File: config.mk
export PLATFORM = asap7
export DESIGN_NAME = mem_wait_ctrl4510_flat
export DESIGN_NICKNAME = d
export VERILOG_FILES = /design/src/rtl/mem_wait_ctrl4510_if.sv /design/src/rtl/mem_wait_ctrl4510.sv /design/src/flat_wrapper.sv
export SDC_FILE = /design/constraint.sdc
export NUM_CORES = 1
export LEC_CHECK = 0
export BUFFER_PORTS_ARGS = -buffer_cell BUFx2_ASAP7_75t_R
export CAP_MARGIN = 40
export CORE_UTILIZATION = 49
export CORNER = TC
export CTS_BUF_LIST = BUFx2_ASAP7_75t_R BUFx4_ASAP7_75t_R BUFx8_ASAP7_75t_R
export DETAILED_ROUTE_END_ITERATION = 6
export HOLD_SLACK_MARGIN = 3.0
export PLACE_DENSITY = 0.77
export SLEW_MARGIN = 20
export SYNTH_ARGS = -nofsm -noshare
export SYNTH_HDL_FRONTEND = slang
export SYNTH_SLANG_ARGS = --single-unit
File: constraint.sdc
# times in ps, capacitances in fF
create_clock -name clk -period 250 [get_ports clk]
set_input_delay 37.5 -clock clk [delete_from_list [all_inputs] [get_ports clk]]
set_output_delay 37.5 -clock clk [all_outputs]
set_load 10 [all_outputs]
File: src/rtl/mem_wait_ctrl4510_if.sv
// ---------------------------------------------------------------------------
// mem_wait_ctrl4510_if
// Bundles the CPU/mapper request side and the memory-bus side of the 4510
// bus-cycle stage.
//   Request (master -> slave): phi2, address_next[19:0], map_next, we,
//                              io_en, exp_ack
//   Bus     (slave -> master): bus_addr[19:0], bus_we, cs_ram, cs_rom,
//                              cs_io, cs_exp, ready, bus_error,
//                              wait_count[3:0]
// ---------------------------------------------------------------------------
interface mem_wait_ctrl4510_if;
    logic        phi2;
    logic [19:0] address_next;
    logic        map_next;
    logic        we;
    logic        io_en;
    logic        exp_ack;

    logic [19:0] bus_addr;
    logic        bus_we;
    logic        cs_ram;
    logic        cs_rom;
    logic        cs_io;
    logic        cs_exp;
    logic        ready;
    logic        bus_error;
    logic [3:0]  wait_count;

    modport master (
        output phi2, address_next, map_next, we, io_en, exp_ack,
        input  bus_addr, bus_we, cs_ram, cs_rom, cs_io, cs_exp,
               ready, bus_error, wait_count
    );

    modport slave (
        input  phi2, address_next, map_next, we, io_en, exp_ack,
        output bus_addr, bus_we, cs_ram, cs_rom, cs_io, cs_exp,
               ready, bus_error, wait_count
    );
endinterface

File: src/rtl/mem_wait_ctrl4510.sv
// ---------------------------------------------------------------------------
// mem_wait_ctrl4510
// Bus-cycle stage behind the 4510 mapper. On a phi2-qualified clock edge
// while idle it latches the physical address and write strobe, decodes a
// one-hot chip select, and stalls the CPU (ready=0) for a per-region number
// of wait states. Expansion cycles instead wait for exp_ack, giving up after
// EXP_TIMEOUT cycles with a one-cycle bus_error pulse.
// Ports:
//   clk      - system clock
//   reset_n  - asynchronous active-low reset
//   bus      - request/bus signal bundle (slave modport)
// ---------------------------------------------------------------------------
module mem_wait_ctrl4510 #(
    parameter int unsigned RAM_WAIT    = 0,
    parameter int unsigned ROM_WAIT    = 1,
    parameter int unsigned IO_WAIT     = 2,
    parameter int unsigned EXP_TIMEOUT = 15
) (
    input  logic                 clk,
    input  logic                 reset_n,
    mem_wait_ctrl4510_if.slave   bus
);

    localparam logic [3:0] RAM_N = 4'(RAM_WAIT);
    localparam logic [3:0] ROM_N = 4'(ROM_WAIT);
    localparam logic [3:0] IO_N  = 4'(IO_WAIT);
    localparam logic [3:0] EXP_N = 4'(EXP_TIMEOUT);

    // One-hot chip-select bit positions
    localparam int CS_RAM = 0;
    localparam int CS_ROM = 1;
    localparam int CS_IO  = 2;
    localparam int CS_EXP = 3;

    typedef enum logic [1:0] {
        ST_IDLE = 2'd0,
        ST_WAIT = 2'd1,
        ST_EXT  = 2'd2
    } state_t;

    // Region decode; the I/O window only exists for untranslated addresses
    // and takes priority over the RAM range it overlaps.
    function automatic logic [3:0] decode_cs(input logic [19:0] addr,
                                             input logic        map_flag,
                                             input logic        io_enable);
        logic [3:0] cs;
        cs = 4'b0000;
        if (!map_flag && io_enable && (addr[19:16] == 4'h0) && (addr[15:12] == 4'hD)) begin
            cs[CS_IO] = 1'b1;
        end else if (addr[19:17] == 3'd0) begin
            cs[CS_RAM] = 1'b1;
        end else if (addr[19:17] == 3'd1) begin
            cs[CS_ROM] = 1'b1;
        end else begin
            cs[CS_EXP] = 1'b1;
        end
        return cs;
    endfunction

    state_t      state_q,      state_d;
    logic        ready_q,      ready_d;
    logic [19:0] bus_addr_q,   bus_addr_d;
    logic        bus_we_q,     bus_we_d;
    logic [3:0]  cs_q,         cs_d;
    logic        bus_error_q,  bus_error_d;
    logic [3:0]  wait_count_q, wait_count_d;

    logic [3:0]  cap_cs_s;
    logic [3:0]  cap_wait_s;

    // Decode the incoming request and pick its fixed wait-state count
    always_comb begin
        cap_cs_s   = decode_cs(bus.address_next, bus.map_next, bus.io_en);
        cap_wait_s = 4'd0;
        case (cap_cs_s)
            4'b0001: cap_wait_s = RAM_N;
            4'b0010: cap_wait_s = ROM_N;
            4'b0100: cap_wait_s = IO_N;
            4'b1000: cap_wait_s = EXP_N;
            default: cap_wait_s = 4'd0;
        endcase
    end

    // Next-state and output logic for the bus-cycle FSM
    always_comb begin
        state_d      = state_q;
        ready_d      = ready_q;
        bus_addr_d   = bus_addr_q;
        bus_we_d     = bus_we_q;
        cs_d         = cs_q;
        bus_error_d  = 1'b0;
        wait_count_d = wait_count_q;

        case (state_q)
            ST_IDLE: begin
                if (bus.phi2) begin
                    bus_addr_d = bus.address_next;
                    bus_we_d   = bus.we;
                    cs_d       = cap_cs_s;
                    if (cap_cs_s[CS_EXP]) begin
                        ready_d      = 1'b0;
                        wait_count_d = cap_wait_s;
                        state_d      = ST_EXT;
                    end else if (cap_wait_s != 4'd0) begin
                        ready_d      = 1'b0;
                        wait_count_d = cap_wait_s;
                        state_d      = ST_WAIT;
                    end else begin
                        ready_d      = 1'b1;
                        wait_count_d = 4'd0;
                    end
                end else begin
                    ready_d = 1'b1;
                end
            end

            ST_WAIT: begin
                // <=1 rather than ==1 so a zero count can never wrap
                if (wait_count_q <= 4'd1) begin
                    wait_count_d = 4'd0;
                    ready_d      = 1'b1;
                    state_d      = ST_IDLE;
                end else begin
                    wait_count_d = wait_count_q - 4'd1;
                end
            end

            ST_EXT: begin
                // Acknowledge is checked first so it wins on the timeout edge
                if (bus.exp_ack) begin
                    wait_count_d = 4'd0;
                    ready_d      = 1'b1;
                    state_d      = ST_IDLE;
                end else if (wait_count_q <= 4'd1) begin
                    bus_error_d  = 1'b1;
                    wait_count_d = 4'd0;
                    ready_d      = 1'b1;
                    state_d      = ST_IDLE;
                end else begin
                    wait_count_d = wait_count_q - 4'd1;
                end
            end

            default: begin
                wait_count_d = 4'd0;
                ready_d      = 1'b1;
                state_d      = ST_IDLE;
            end
        endcase
    end

    // State and registered bus outputs
    always_ff @(posedge clk or negedge reset_n) begin
        if (!reset_n) begin
            state_q      <= ST_IDLE;
            ready_q      <= 1'b1;
            bus_addr_q   <= 20'h00000;
            bus_we_q     <= 1'b0;
            cs_q         <= 4'b0000;
            bus_error_q  <= 1'b0;
            wait_count_q <= 4'd0;
        end else begin
            state_q      <= state_d;
            ready_q      <= ready_d;
            bus_addr_q   <= bus_addr_d;
            bus_we_q     <= bus_we_d;
            cs_q         <= cs_d;
            bus_error_q  <= bus_error_d;
            wait_count_q <= wait_count_d;
        end
    end

    assign bus.bus_addr   = bus_addr_q;
    assign bus.bus_we     = bus_we_q;
    assign bus.cs_ram     = cs_q[CS_RAM];
    assign bus.cs_rom     = cs_q[CS_ROM];
    assign bus.cs_io      = cs_q[CS_IO];
    assign bus.cs_exp     = cs_q[CS_EXP];
    assign bus.ready      = ready_q;
    assign bus.bus_error  = bus_error_q;
    assign bus.wait_count = wait_count_q;

endmodule
File: src/flat_wrapper.sv
// flat-port wrapper written by rule: the top's interface ports become plain ports
module mem_wait_ctrl4510_flat 
#(
    parameter int unsigned RAM_WAIT    = 0,
    parameter int unsigned ROM_WAIT    = 1,
    parameter int unsigned IO_WAIT     = 2,
    parameter int unsigned EXP_TIMEOUT = 15
)
  (clk, reset_n, bus_phi2, bus_address_next, bus_map_next, bus_we, bus_io_en, bus_exp_ack, bus_bus_addr, bus_bus_we, bus_cs_ram, bus_cs_rom, bus_cs_io, bus_cs_exp, bus_ready, bus_bus_error, bus_wait_count);
  mem_wait_ctrl4510_if bus_i ();
  input  logic clk;
  input  logic reset_n;
  input wire logic [$bits(bus_i.phi2)-1:0] bus_phi2;
  input wire logic [$bits(bus_i.address_next)-1:0] bus_address_next;
  input wire logic [$bits(bus_i.map_next)-1:0] bus_map_next;
  input wire logic [$bits(bus_i.we)-1:0] bus_we;
  input wire logic [$bits(bus_i.io_en)-1:0] bus_io_en;
  input wire logic [$bits(bus_i.exp_ack)-1:0] bus_exp_ack;
  output wire logic [$bits(bus_i.bus_addr)-1:0] bus_bus_addr;
  output wire logic [$bits(bus_i.bus_we)-1:0] bus_bus_we;
  output wire logic [$bits(bus_i.cs_ram)-1:0] bus_cs_ram;
  output wire logic [$bits(bus_i.cs_rom)-1:0] bus_cs_rom;
  output wire logic [$bits(bus_i.cs_io)-1:0] bus_cs_io;
  output wire logic [$bits(bus_i.cs_exp)-1:0] bus_cs_exp;
  output wire logic [$bits(bus_i.ready)-1:0] bus_ready;
  output wire logic [$bits(bus_i.bus_error)-1:0] bus_bus_error;
  output wire logic [$bits(bus_i.wait_count)-1:0] bus_wait_count;
  assign bus_i.phi2 = bus_phi2;
  assign bus_i.address_next = bus_address_next;
  assign bus_i.map_next = bus_map_next;
  assign bus_i.we = bus_we;
  assign bus_i.io_en = bus_io_en;
  assign bus_i.exp_ack = bus_exp_ack;
  assign bus_bus_addr = bus_i.bus_addr;
  assign bus_bus_we = bus_i.bus_we;
  assign bus_cs_ram = bus_i.cs_ram;
  assign bus_cs_rom = bus_i.cs_rom;
  assign bus_cs_io = bus_i.cs_io;
  assign bus_cs_exp = bus_i.cs_exp;
  assign bus_ready = bus_i.ready;
  assign bus_bus_error = bus_i.bus_error;
  assign bus_wait_count = bus_i.wait_count;
  mem_wait_ctrl4510 #(.RAM_WAIT(RAM_WAIT), .ROM_WAIT(ROM_WAIT), .IO_WAIT(IO_WAIT), .EXP_TIMEOUT(EXP_TIMEOUT)) u_core (.clk(clk), .reset_n(reset_n), .bus(bus_i));
endmodule
# Word-level counts from Yosys, hierarchy flattened
# Index checks and enable logic that the tools add are counted.
# op_classes
addsub	1
n_lt_le_gt_ge	1
n_eq_ne	9
n_mux	30
n_reduce_logical	10
# op_table
operator	n
$pmux W4 S3	2
$mux W4	5
$mux W1	15
$mux W2	6
$eq A4 B4 Y1 const B	2
$pmux W2 S3	1
$eq A4 B2 Y1 const B	1
$eq A4 B3 Y1 const B	1
$le A4 B1 Y1 const B	1
$logic_not A4 Y1	1
$reduce_and A2 Y1	2
$reduce_bool A4 Y1	1
$sub A4 B1 Y4 const B	1
$eq A3 B1 Y1 const B	1
$logic_and A1 B1 Y1	3
$logic_not A3 Y1	1
$ne A3 B1 Y1 const B	1
$pmux W1 S3	1
$eq A2 B1 Y1 const B	1
$eq A2 B2 Y1 const B	1
$logic_not A2 Y1	1
$ne A2 B2 Y1 const B	1
$logic_not A1 Y1	1
# totals
register_bits	33
inputBits	27
output_inout_bits	31
wordCells	58

# Logic depth before layout (Yosys ltp)
# Gate-level depths: netlist of run 1.
# logic_depth
ltp_word	12
ltp_mapped	6
ltp_nobuf	5

# Worst setup path before layout of run 1
# OpenSTA, ideal clock, no wires.
# synth_path
path_kind	flip-flop to flip-flop
startpoint	reg u_core.wait_count_q[3] (netlist: u_core.bus.wait_count[3])
endpoint	reg u_core.wait_count_q[2] (netlist: u_core.bus.wait_count[2])
setup_time_ps	18.9
arrival_time_ps	204.4
t_required_ps	231.1
setup_slack_ps	26.7
path_stages_with_launch	6
path_buffers	0
synth_period_minus_slack_ps	223.3
path_cell_list	DFFASRHQNx1 > INVx2 > OR3x1 > OA21x2 > AO32x1 > OA21x2
# synth_via
elab_chain_len	4
# synth_lines
item	line	text
start, declared	mem_wait_ctrl4510.sv:66	logic [3:0] wait_count_q, wait_count_d;
start signal, assigned	mem_wait_ctrl4510.sv:169	wait_count_q <= wait_count_d;
$le A4 B1 Y1 (*)	mem_wait_ctrl4510.sv:119, mem_wait_ctrl4510.sv:134	
$mux W4 (*)	mem_wait_ctrl4510.sv:119, mem_wait_ctrl4510.sv:134	
$mux W4	mem_wait_ctrl4510.sv:130	if (bus.exp_ack) begin
$pmux W4 S3 (*)	mem_wait_ctrl4510.sv:94	case (state_q)
# Mark *: on every way between the ends. The rest lies on a longest branch, timed or not.
# A chain may end at the register's enable or synchronous reset.

# Worst setup path in the final report of run 1
# layout_path
startpoint	reg u_core.wait_count_q[0] (netlist: u_core.bus.wait_count[0])
endpoint	out bus_wait_count[0]
# layout_rtl
item	line	text
end, declared	flat_wrapper.sv:27	output wire logic [$bits(bus_i.wait_count)-1:0] bus_wait_count;
# No word-level cell between the ends.

==> metrics.txt, run 1 <==
f_max=4340 MHz; min cycle time layout=230 ps; Mapped Area=about 25 sq um; core area=49.7 sq um; reg2reg setup slack=between 20 and 30 ps; clock share of power=about 9.0%; CP startpoint kind=flip-flop; Reg power frac=28.7%; DP HPWL=roughly 350 um; list of most frequent post-synthesis cells=DFFASRHQNx1, INVx1, AND2x4, AO21x2, AO21x1; cells after synthesis=~170; cell count after placement=305; distinct cell type count after synthesis=28; Final period util=between 90 and 100%; worst vdd ir=a little under 5000 uV; H-tree depth reported by CTS=2; Hold-fix buffers, CTS=0; Sw Share=between 40% and 50%; post-synth top area cell=DFFASRHQNx1; Post-layout nets=roughly 290; most numerous cell in the Yosys netlist=DFFASRHQNx1; setup_tns=0 ps; Ports=between 50 and 60; Root Buffer=BUFx2; sequential fraction of the synthesis area=between 40 and 50%; Logic pwr share=approximately 62%; CTS sink cnt=33; top cells by area, synth=DFFASRHQNx1, AND2x4, AO21x2; worst-margin pin slew=between 100 and 150 ps; number of post-CTS setup repair buffers=0; worst endpoint required time=~210 ps; Setup Crit Path Kind=reg2out; DRC=0; switching power=approximately 500 uW; Die X=roughly 9.2 um; Worst EP arrival=about 190 ps; Critical path origin=u_core.bus.wait_count[0]; endpoint class of the critical path=output port; syn avg cell area=0.150 sq um; # port buffers=57; Worst Path Max Fanout=5; Async S/R FF share, synth=100%; Synthesis Warnings=1; cells on worst reg2reg path=5; 1st-iter DRT viols=50; fraction of layout cells with a size suffix above 1=between 40 and 50%; power density cells=between 30,000 and 40,000 nW/um^2; Routability Congestion=roughly 0.53; Overflow after GRT=0; FF+latch count, synth=33; Row Count=26; HP Class=in2async; final setup vio count=0; Die Y=just over 9 um; maxcap violations=0; clock latency on the worst-skew pair=~50 ps; start of the worst register-to-register path=u_core.state_q[1]; fin cells=about 310; CTS Buf Count=5; share of the synthesized area in the top cell type=49.9%; post-CTS sizing=0; Slew Limit Headroom=54.1%; Synth Flop Type=DFFASRHQNx1; Post-DRT Antenna Nets=0; first-pass GRT wire length=740 um; final slew viol count=0; CTS tree=built; Die ar.=83.8 sq um; Clock transition at path regs=between 20 and 30 ps; clk buf depth=2; vias in the first global route=about 1.6k; WL final=450 um; internal power=512 uW; P&R area growth vs syn=28.6%; pin count of the biggest net entering global routing=34; GRT Total Usage=6.90%; Layout fillers=about 300; RSZ-0062 raised after global routing=false; clock skew=3.84 ps; Wirelength per Cell=around 1.4 um; cell leakage power=0.0224 uW; Ant. Diodes=0; routed vias/inst=5.48; outcome=finished, final reports clean; total number of vias=around 1.7k; Hold Vio Cnt, Final=0; DRT Pass-1 Iters=2; starting density of the core=50.5%
[power groups by stage]
| stage | clock network [uW] | logic, uW | registers, uW |
|---|---|---|---|
| 2_1_floorplan | 0 | 533 | 294 |
| 3_3_place_gp | 0 | 631 | 295 |
| 3_5_place_dp | 0 | 634 | 296 |
| 4_1_cts | 92.6 | 636 | 291 |
| 5_1_grt | 96.3 | 652 | 295 |
| 6_report | 91.0 | 632 | 291 |
[final timing paths]
kind                                            end
max                               bus_wait_count[0]
min                        u_core.bus.wait_count[0]
max reg2reg                u_core.bus.wait_count[2]
min reg2reg                          u_core.cs_q[0]
max in group asynchronous          u_core.bus.ready
min in group clk           u_core.bus.wait_count[3]
[final cells by class]
class	count	area, sq um	share of cell area [%]
clock buffer	7	0.612	1.90
clock inverter	1	0.0729	0.226
inverter	36	1.66	5.15
multi-input combinational	91	9.90	30.7
sequential	33	12.5	38.8
tap	52	1.52	4.70
tie	33	1.44	4.48
timing repair buffer	60	4.53	14.1
[worst max-delay path: stages (launching register included)]
cell and delay (ps):
DFFASRHQNx1 67, BUFx3 28, INVx1 9, BUFx2 36
[state kept, by name, indices dropped and copies added (netlist names)]
register,flops
u_core.bus.bus_we,1
u_core.bus.wait_count,4
u_core.bus.bus_addr,20
u_core.cs_q,4
u_core.bus.ready,1
u_core.bus.bus_error,1
u_core.state_q,2
[cell usage in the layout (no fill, tap or decap), drive strengths merged, types with 2 or more instances in the layout]
| master | instances |
|---|---|
| AND4 | 2 |
| INV | 37 |
| BUF | 67 |
| AOI21 | 2 |
| AND2 | 27 |
| OR3 | 2 |
| DFFASRHQN | 33 |
| AO32 | 2 |
| OA21 | 7 |
| AND3 | 4 |
| NAND2 | 5 |
| AO21 | 28 |
| NOR2 | 6 |
| TIEHI | 33 |
[layer usage]
layer / wire (um) / share of wire, % / global-route usage, % / up-vias
M1: - / - / - / 672
M2: 178 / 40 / 15.4 / 892
M3: 200 / 44 / 12.2 / 113
M4: 45 / 10 / 3.35 / 37
M5: 26 / 5.8 / 3.25 / 2
M6: 0 / 0 / 0 / 0
M7: 0 / 0 / 0 / -
[kinds of logic after synthesis]
family | Yosys count | share of synthesized area, %
AO/OA/AOI/OAI | 42 | 17.1
XOR/XNOR | 1 | 0.640
buffers and inverters | 42 | 10.5
flip-flops | 33 | 49.9
other | 1 | 0.174
AND/OR/NAND/NOR | 48 | 21.7
[metrics by stage]
stage	cell area [sq um]	hold slack, ps	total power (uW)	utilization (%)	setup WS [ps]
2_1_floorplan	26.5	10.8	828	-	26.7
3_3_place_gp	31.6	58.0	926	63.6	35.5
3_5_place_dp	31.6	58.6	930	63.6	31.0
4_1_cts	32.3	7.42	1020	64.9	17.0
5_1_grt	32.3	5.51	1040	64.9	11.9
6_report	32.3	6.10	1010	64.9	19.8
Note: power is estimated with default switching activity, not from simulation.
==> inputs of run 2 (changes only) <==
==> constraint.sdc (replaced) <==
# times in ps, capacitances in fF
create_clock -name clk -period 250 [get_ports clk]
set_input_delay 25 -clock clk [delete_from_list [all_inputs] [get_ports clk]]
set_output_delay 25 -clock clk [all_outputs]
set_load 10 [all_outputs]
==> run 2 against run 1 <==
Fmax is 3.7% higher. Count of clock-buffer cells in the layout down 2. Sequential share of layout area shrank 1.7 points. Power down 0.60%. Clock skew rose by 0.83 ps.
==> metrics.txt, run 2 (synthesis gave the netlist of run 1 again) <==
routed vias/inst=between 5 and 6; commonest non-fill, non-tap cell in the layout=BUFx2; CTS tree=built; cells on worst reg2reg path=4; Die Y=9.15 um; Die ar.=roughly 84 sq um; Slew Limit Headroom=around 80%; CP max stage delay=approximately 85 ps; f_max=roughly 4500 MHz; Cell Area, Placed=around 32 sq um; maxcap violations=0; CTS sink cnt=33; delay-heaviest family, CP=flip-flops; Critical R2R Capture=u_core.cs_q[1]; Wirelength per Cell=around 1.4 um; GR Util M2=15.0%; WL final=between 400 and 500 um; Die X=9.15 um; first-pass GRT wire length=752 um; Post-DRT Antenna Nets=0; Multi-input gate area=9.90 sq um; WHS Endpoint=u_core.bus.bus_addr[14]; Register Area=between 10 and 15 sq um; crit path max-delay cell type=DFFASRHQNx1; cell count after placement=307; H-tree depth reported by CTS=2; core area=about 50 sq um; post-route worst setup slack=between 20 and 30 ps; Overflow after GRT=0; DP HPWL=around 360 um; Layout fillers=approximately 270; outcome=finished, final reports clean; Buf+Inv Stages, Crit Path=1; Worst Path Max Fanout=27; crit-path cells=AND3x2 -> BUFx6f -> AND3x1 -> AO21x1; Worst EP arrival=~260 ps; endpoint class of the critical path=flip-flop; Final period util=around nine tenths; CTS Buf Count=5; post-CTS sizing=0; power density cells=29,900 nW/um^2; setup_tns=0 ps; grt M4 use=around 3.1%; hold path cells=3; 1st-iter DRT viols=48; start of the worst register-to-register path=u_core.state_q[0]; Final Cell Area=33.7 sq um; total number of vias=1,804; cell leakage power=roughly 0.024 uW; Ant. Diodes=0; clk buf depth=2; worst-margin pin slew=70.1 ps; RSZ-0062 raised after global routing=false; Hold Vio Cnt, Final=0; clock latency on the worst-skew pair=51 ps; vias in the first global route=between 1.5k and 2k; CP startpoint kind=flip-flop; Clock transition at path regs=between 30 and 40 ps; starting density of the core=about half; fraction of layout cells with a size suffix above 1=between 50 and 60%; GR Util M3=between 10% and 20%; Largest register FFs=20; GRT Total Usage=under 10%; Routability Congestion=~0.53; final slew viol count=0; final setup vio count=0; fin cells=roughly 340; most frequent cells in the layout=BUFx2, DFFASRHQNx1, TIEHIx1; post-place setup slack=roughly 31 ps; worst endpoint required time=~290 ps; DRC=0; Setup Crit Path Kind=reg2reg; P&R area growth vs syn=34.4%; min cycle time layout=~220 ps; DRT Pass-1 Iters=4; # port buffers=57; Root Buffer=BUFx2; GRT busiest layer=M2; worst vdd ir=between 4000 and 5000 uV; Post-layout nets=309; clock skew=about 4.7 ps; Row Count=26; HP Class=in2reg; pin count of the biggest net entering global routing=28; reg2reg setup slack=between 20 and 30 ps; Ports=a little under 60; HP Start=bus_address_next[14]
-- run 2: what timing repair did --
item / CTS / global route
setup buffers: 0 / 0
hold buffers: 6 / 14
endpoints found under the hold margin: 19 / 14
-- run 2: final cells by class --
type | instances | area share, %
flip-flops and latches | 33 | 37.1
multi-input cells | 91 | 29.4
repair buffers | 82 | 18.1
inverters | 36 | 4.93
well taps | 52 | 4.50
tie cells | 33 | 4.28
clock buffers | 5 | 1.08
clock inverters | 3 | 0.606
-- run 2: worst reg2reg max path, stage delays in order, from the launching register on --
cell and delay, ps:
DFFASRHQNx1 85, AND3x2 41, BUFx6f 33, AND3x1 32, AO21x1 16
-- run 2: worst max path at each step --
stage | from | slack [ps] | end | cells after the start
4_1_cts | u_core.state_q[0] | 27 | u_core.cs_q[1] | 4
3_5_place_dp | u_core.state_q[1] | 31 | u_core.bus.wait_count[2] | 5
6_report | u_core.state_q[0] | 28 | u_core.cs_q[1] | 4
3_3_place_gp | u_core.state_q[0] | 34 | u_core.cs_q[1] | 4
2_1_floorplan | u_core.bus.wait_count[3] | 27 | u_core.bus.wait_count[2] | 5
5_1_grt | u_core.bus.wait_count[0] | 22 | bus_wait_count[0] | 3
-- run 2: per-layer routing --
layer / routed length, um / vias to the layer above / share of wire (%)
M1: - / 716 / -
M2: 177 / 937 / 36
M3: 226 / 114 / 47
M4: 50 / 37 / 10
M5: 30 / 0 / 6.2
M6: 0 / 0 / 0
M7: 0 / - / 0
-- run 2: through the flow --
stage	util [%]	total power (uW)	hold slack, ps
floorplan	-	828	-1.67
global placement	63.8	928	38.2
detailed placement	63.8	930	37.6
CTS	65.8	1010	3.51
global route	67.9	1040	3.14
finish	67.9	1010	5.39
-- run 2: report_power, final --
group	switching, uW	internal (uW)	leakage (uW)
registers	41.1	250	0.00560
logic	411	227	0.0176
clock network	54.8	24.3	0.000546
==> inputs of run 3 (changes only) <==
Settings changed: CORE_ASPECT_RATIO set to 1.1, HOLD_SLACK_MARGIN 3.0 to 6.0.
==> run 3 against run 2 <==
Largest cell class unchanged. Largest power group unchanged. Clock skew down 0.50 ps. Sequential share of layout area up 0.36 points. Hold slack improved by 4.1 ps.
==> metrics.txt, run 3 (synthesis gave the netlist of run 1 again) <==
pin count of the biggest net entering global routing=34; core area=around 49 sq um; RSZ-0062 raised after global routing=false; worst vdd ir=4910 uV; cells on worst reg2reg path=4; Ant. Diodes=0; Hold-fix buffers, CTS=2; Buf+Inv Stages, Crit Path=1; M3 wire len=230 um; clk buf depth=2; P&R area growth vs syn=33.1%; Die ar.=83.8 sq um; Root Buffer=BUFx2; most frequent cells in the layout=BUFx2, DFFASRHQNx1, TIEHIx1; f_max=between 4000 and 5000 MHz; DP HPWL=around 360 um; final setup vio count=0; fraction of layout cells with a size suffix above 1=52.3%; Die X=8.82 um; CTS tree=built; power density cells=~30,000 nW/um^2; worst endpoint required time=approximately 280 ps; Critical R2R Capture=u_core.cs_q[1]; H-tree depth reported by CTS=2; DRT Pass-1 Iters=4; delay-heaviest family, CP=flip-flops; Setup Crit Path Kind=reg2reg; crit-path cells=AND3x2 -> BUFx3 -> AND3x1 -> AO21x1; Slew Limit Headroom=a little under three fifths; Worst Path Max Fanout=13; outcome=finished, final reports clean; Overflow after GRT=0; number of post-CTS setup repair buffers=0; final slew viol count=0; crit path max-delay cell type=DFFASRHQNx1; CP max stage delay=between 80 and 90 ps; CP startpoint kind=flip-flop; Post-layout nets=304; HP Class=in2reg; Hold WS=9.51 ps; commonest non-fill, non-tap cell in the layout=BUFx2; maxcap violations=0; clock skew=4.17 ps; Row Count=27; Hold Vio Cnt, Final=0; CTS Buf Count=5; Ports=58; M2 wire length=160 um; Post-DRT Antenna Nets=0; first-pass GRT wire length=approximately 740 um; post-CTS sizing=0; Critical path origin=u_core.state_q[0]; M4 wire length=approximately 54 um; Routability Congestion=0.505; min cycle time layout=224 ps; Worst EP arrival=256 ps; CTS sink cnt=33; GRT Total Usage=just over 7%; HP Start=bus_address_next[10]; DRC=0; worst-margin pin slew=142 ps; Die Y=9.50 um; WL final=around 470 um; CP endpoint=u_core.cs_q[1]; # port buffers=57; Clock transition at path regs=~30 ps; setup_tns=0 ps; Wirelength per Cell=1.41 um; Final period util=between 80% and 90%; critical path depth=4; reg2reg setup slack=between 20 and 30 ps; endpoint class of the critical path=flip-flop; start of the worst register-to-register path=u_core.state_q[0]; Largest register FFs=20; 1st-iter DRT viols=8; Final Power=slightly above 1000 uW; total number of vias=around 1.8k; starting density of the core=about half; vias in the first global route=~1.6k; cell leakage power=~0.023 uW; routed vias/inst=around 5.4; post-route core utilization=67.9%; clock latency on the worst-skew pair=between 40 and 50 ps
run 3: how the worst min path moves through the flow:
stage | end | slack [ps] | depth (start not counted)
finish | u_core.bus.bus_addr[10] | 10 | 3
global route | u_core.bus.bus_addr[10] | 6 | 3
CTS | u_core.bus.wait_count[3] | 6 | 3
detailed placement | u_core.bus.bus_error | 55 | 1
global placement | u_core.bus.wait_count[1] | 55 | 1
floorplan | u_core.bus.ready | -2 | 0
run 3: worst min-delay path: cells and delay by family:
family                 cells  cell delay (ps)
AO/OA/AOI/OAI              1               19
AND/OR/NAND/NOR            1               18
buffers and inverters      1               16
run 3: area by class of cell:
class	instances	area, sq um
clock buffer	7	0.612
fill	289	15.8
inverter	36	1.66
multi-input combinational	91	9.90
sequential	33	12.5
tap	54	1.57
tie	33	1.44
timing repair buffer	77	5.69
run 3: power breakdown:
group	total (uW)	internal [uW]	switching, uW
Sequential	292	250	41.2
Combinational	637	226	412
Clock	84.6	37.6	47.0
Total	1010	514	500
run 3: per-layer routing:
metal | global-route usage (%) | share of wire (%)
M6 | 0 | 0
M4 | 3.89 | 12
M2 | 14.3 | 34
M3 | 13.7 | 49
M5 | 2.76 | 4.5
M7 | 0 | 0
run 3: per-stage QoR:
stage                     setup slack [ps]  cell area [sq um]  instances
final                                 26.0               33.4        331
after global routing                  18.8               33.4        331
after CTS                             26.1               32.4        318
after detailed placement              30.6               31.7        309
after global placement                33.9               31.7        309
after floorplan                       26.7               26.5        199
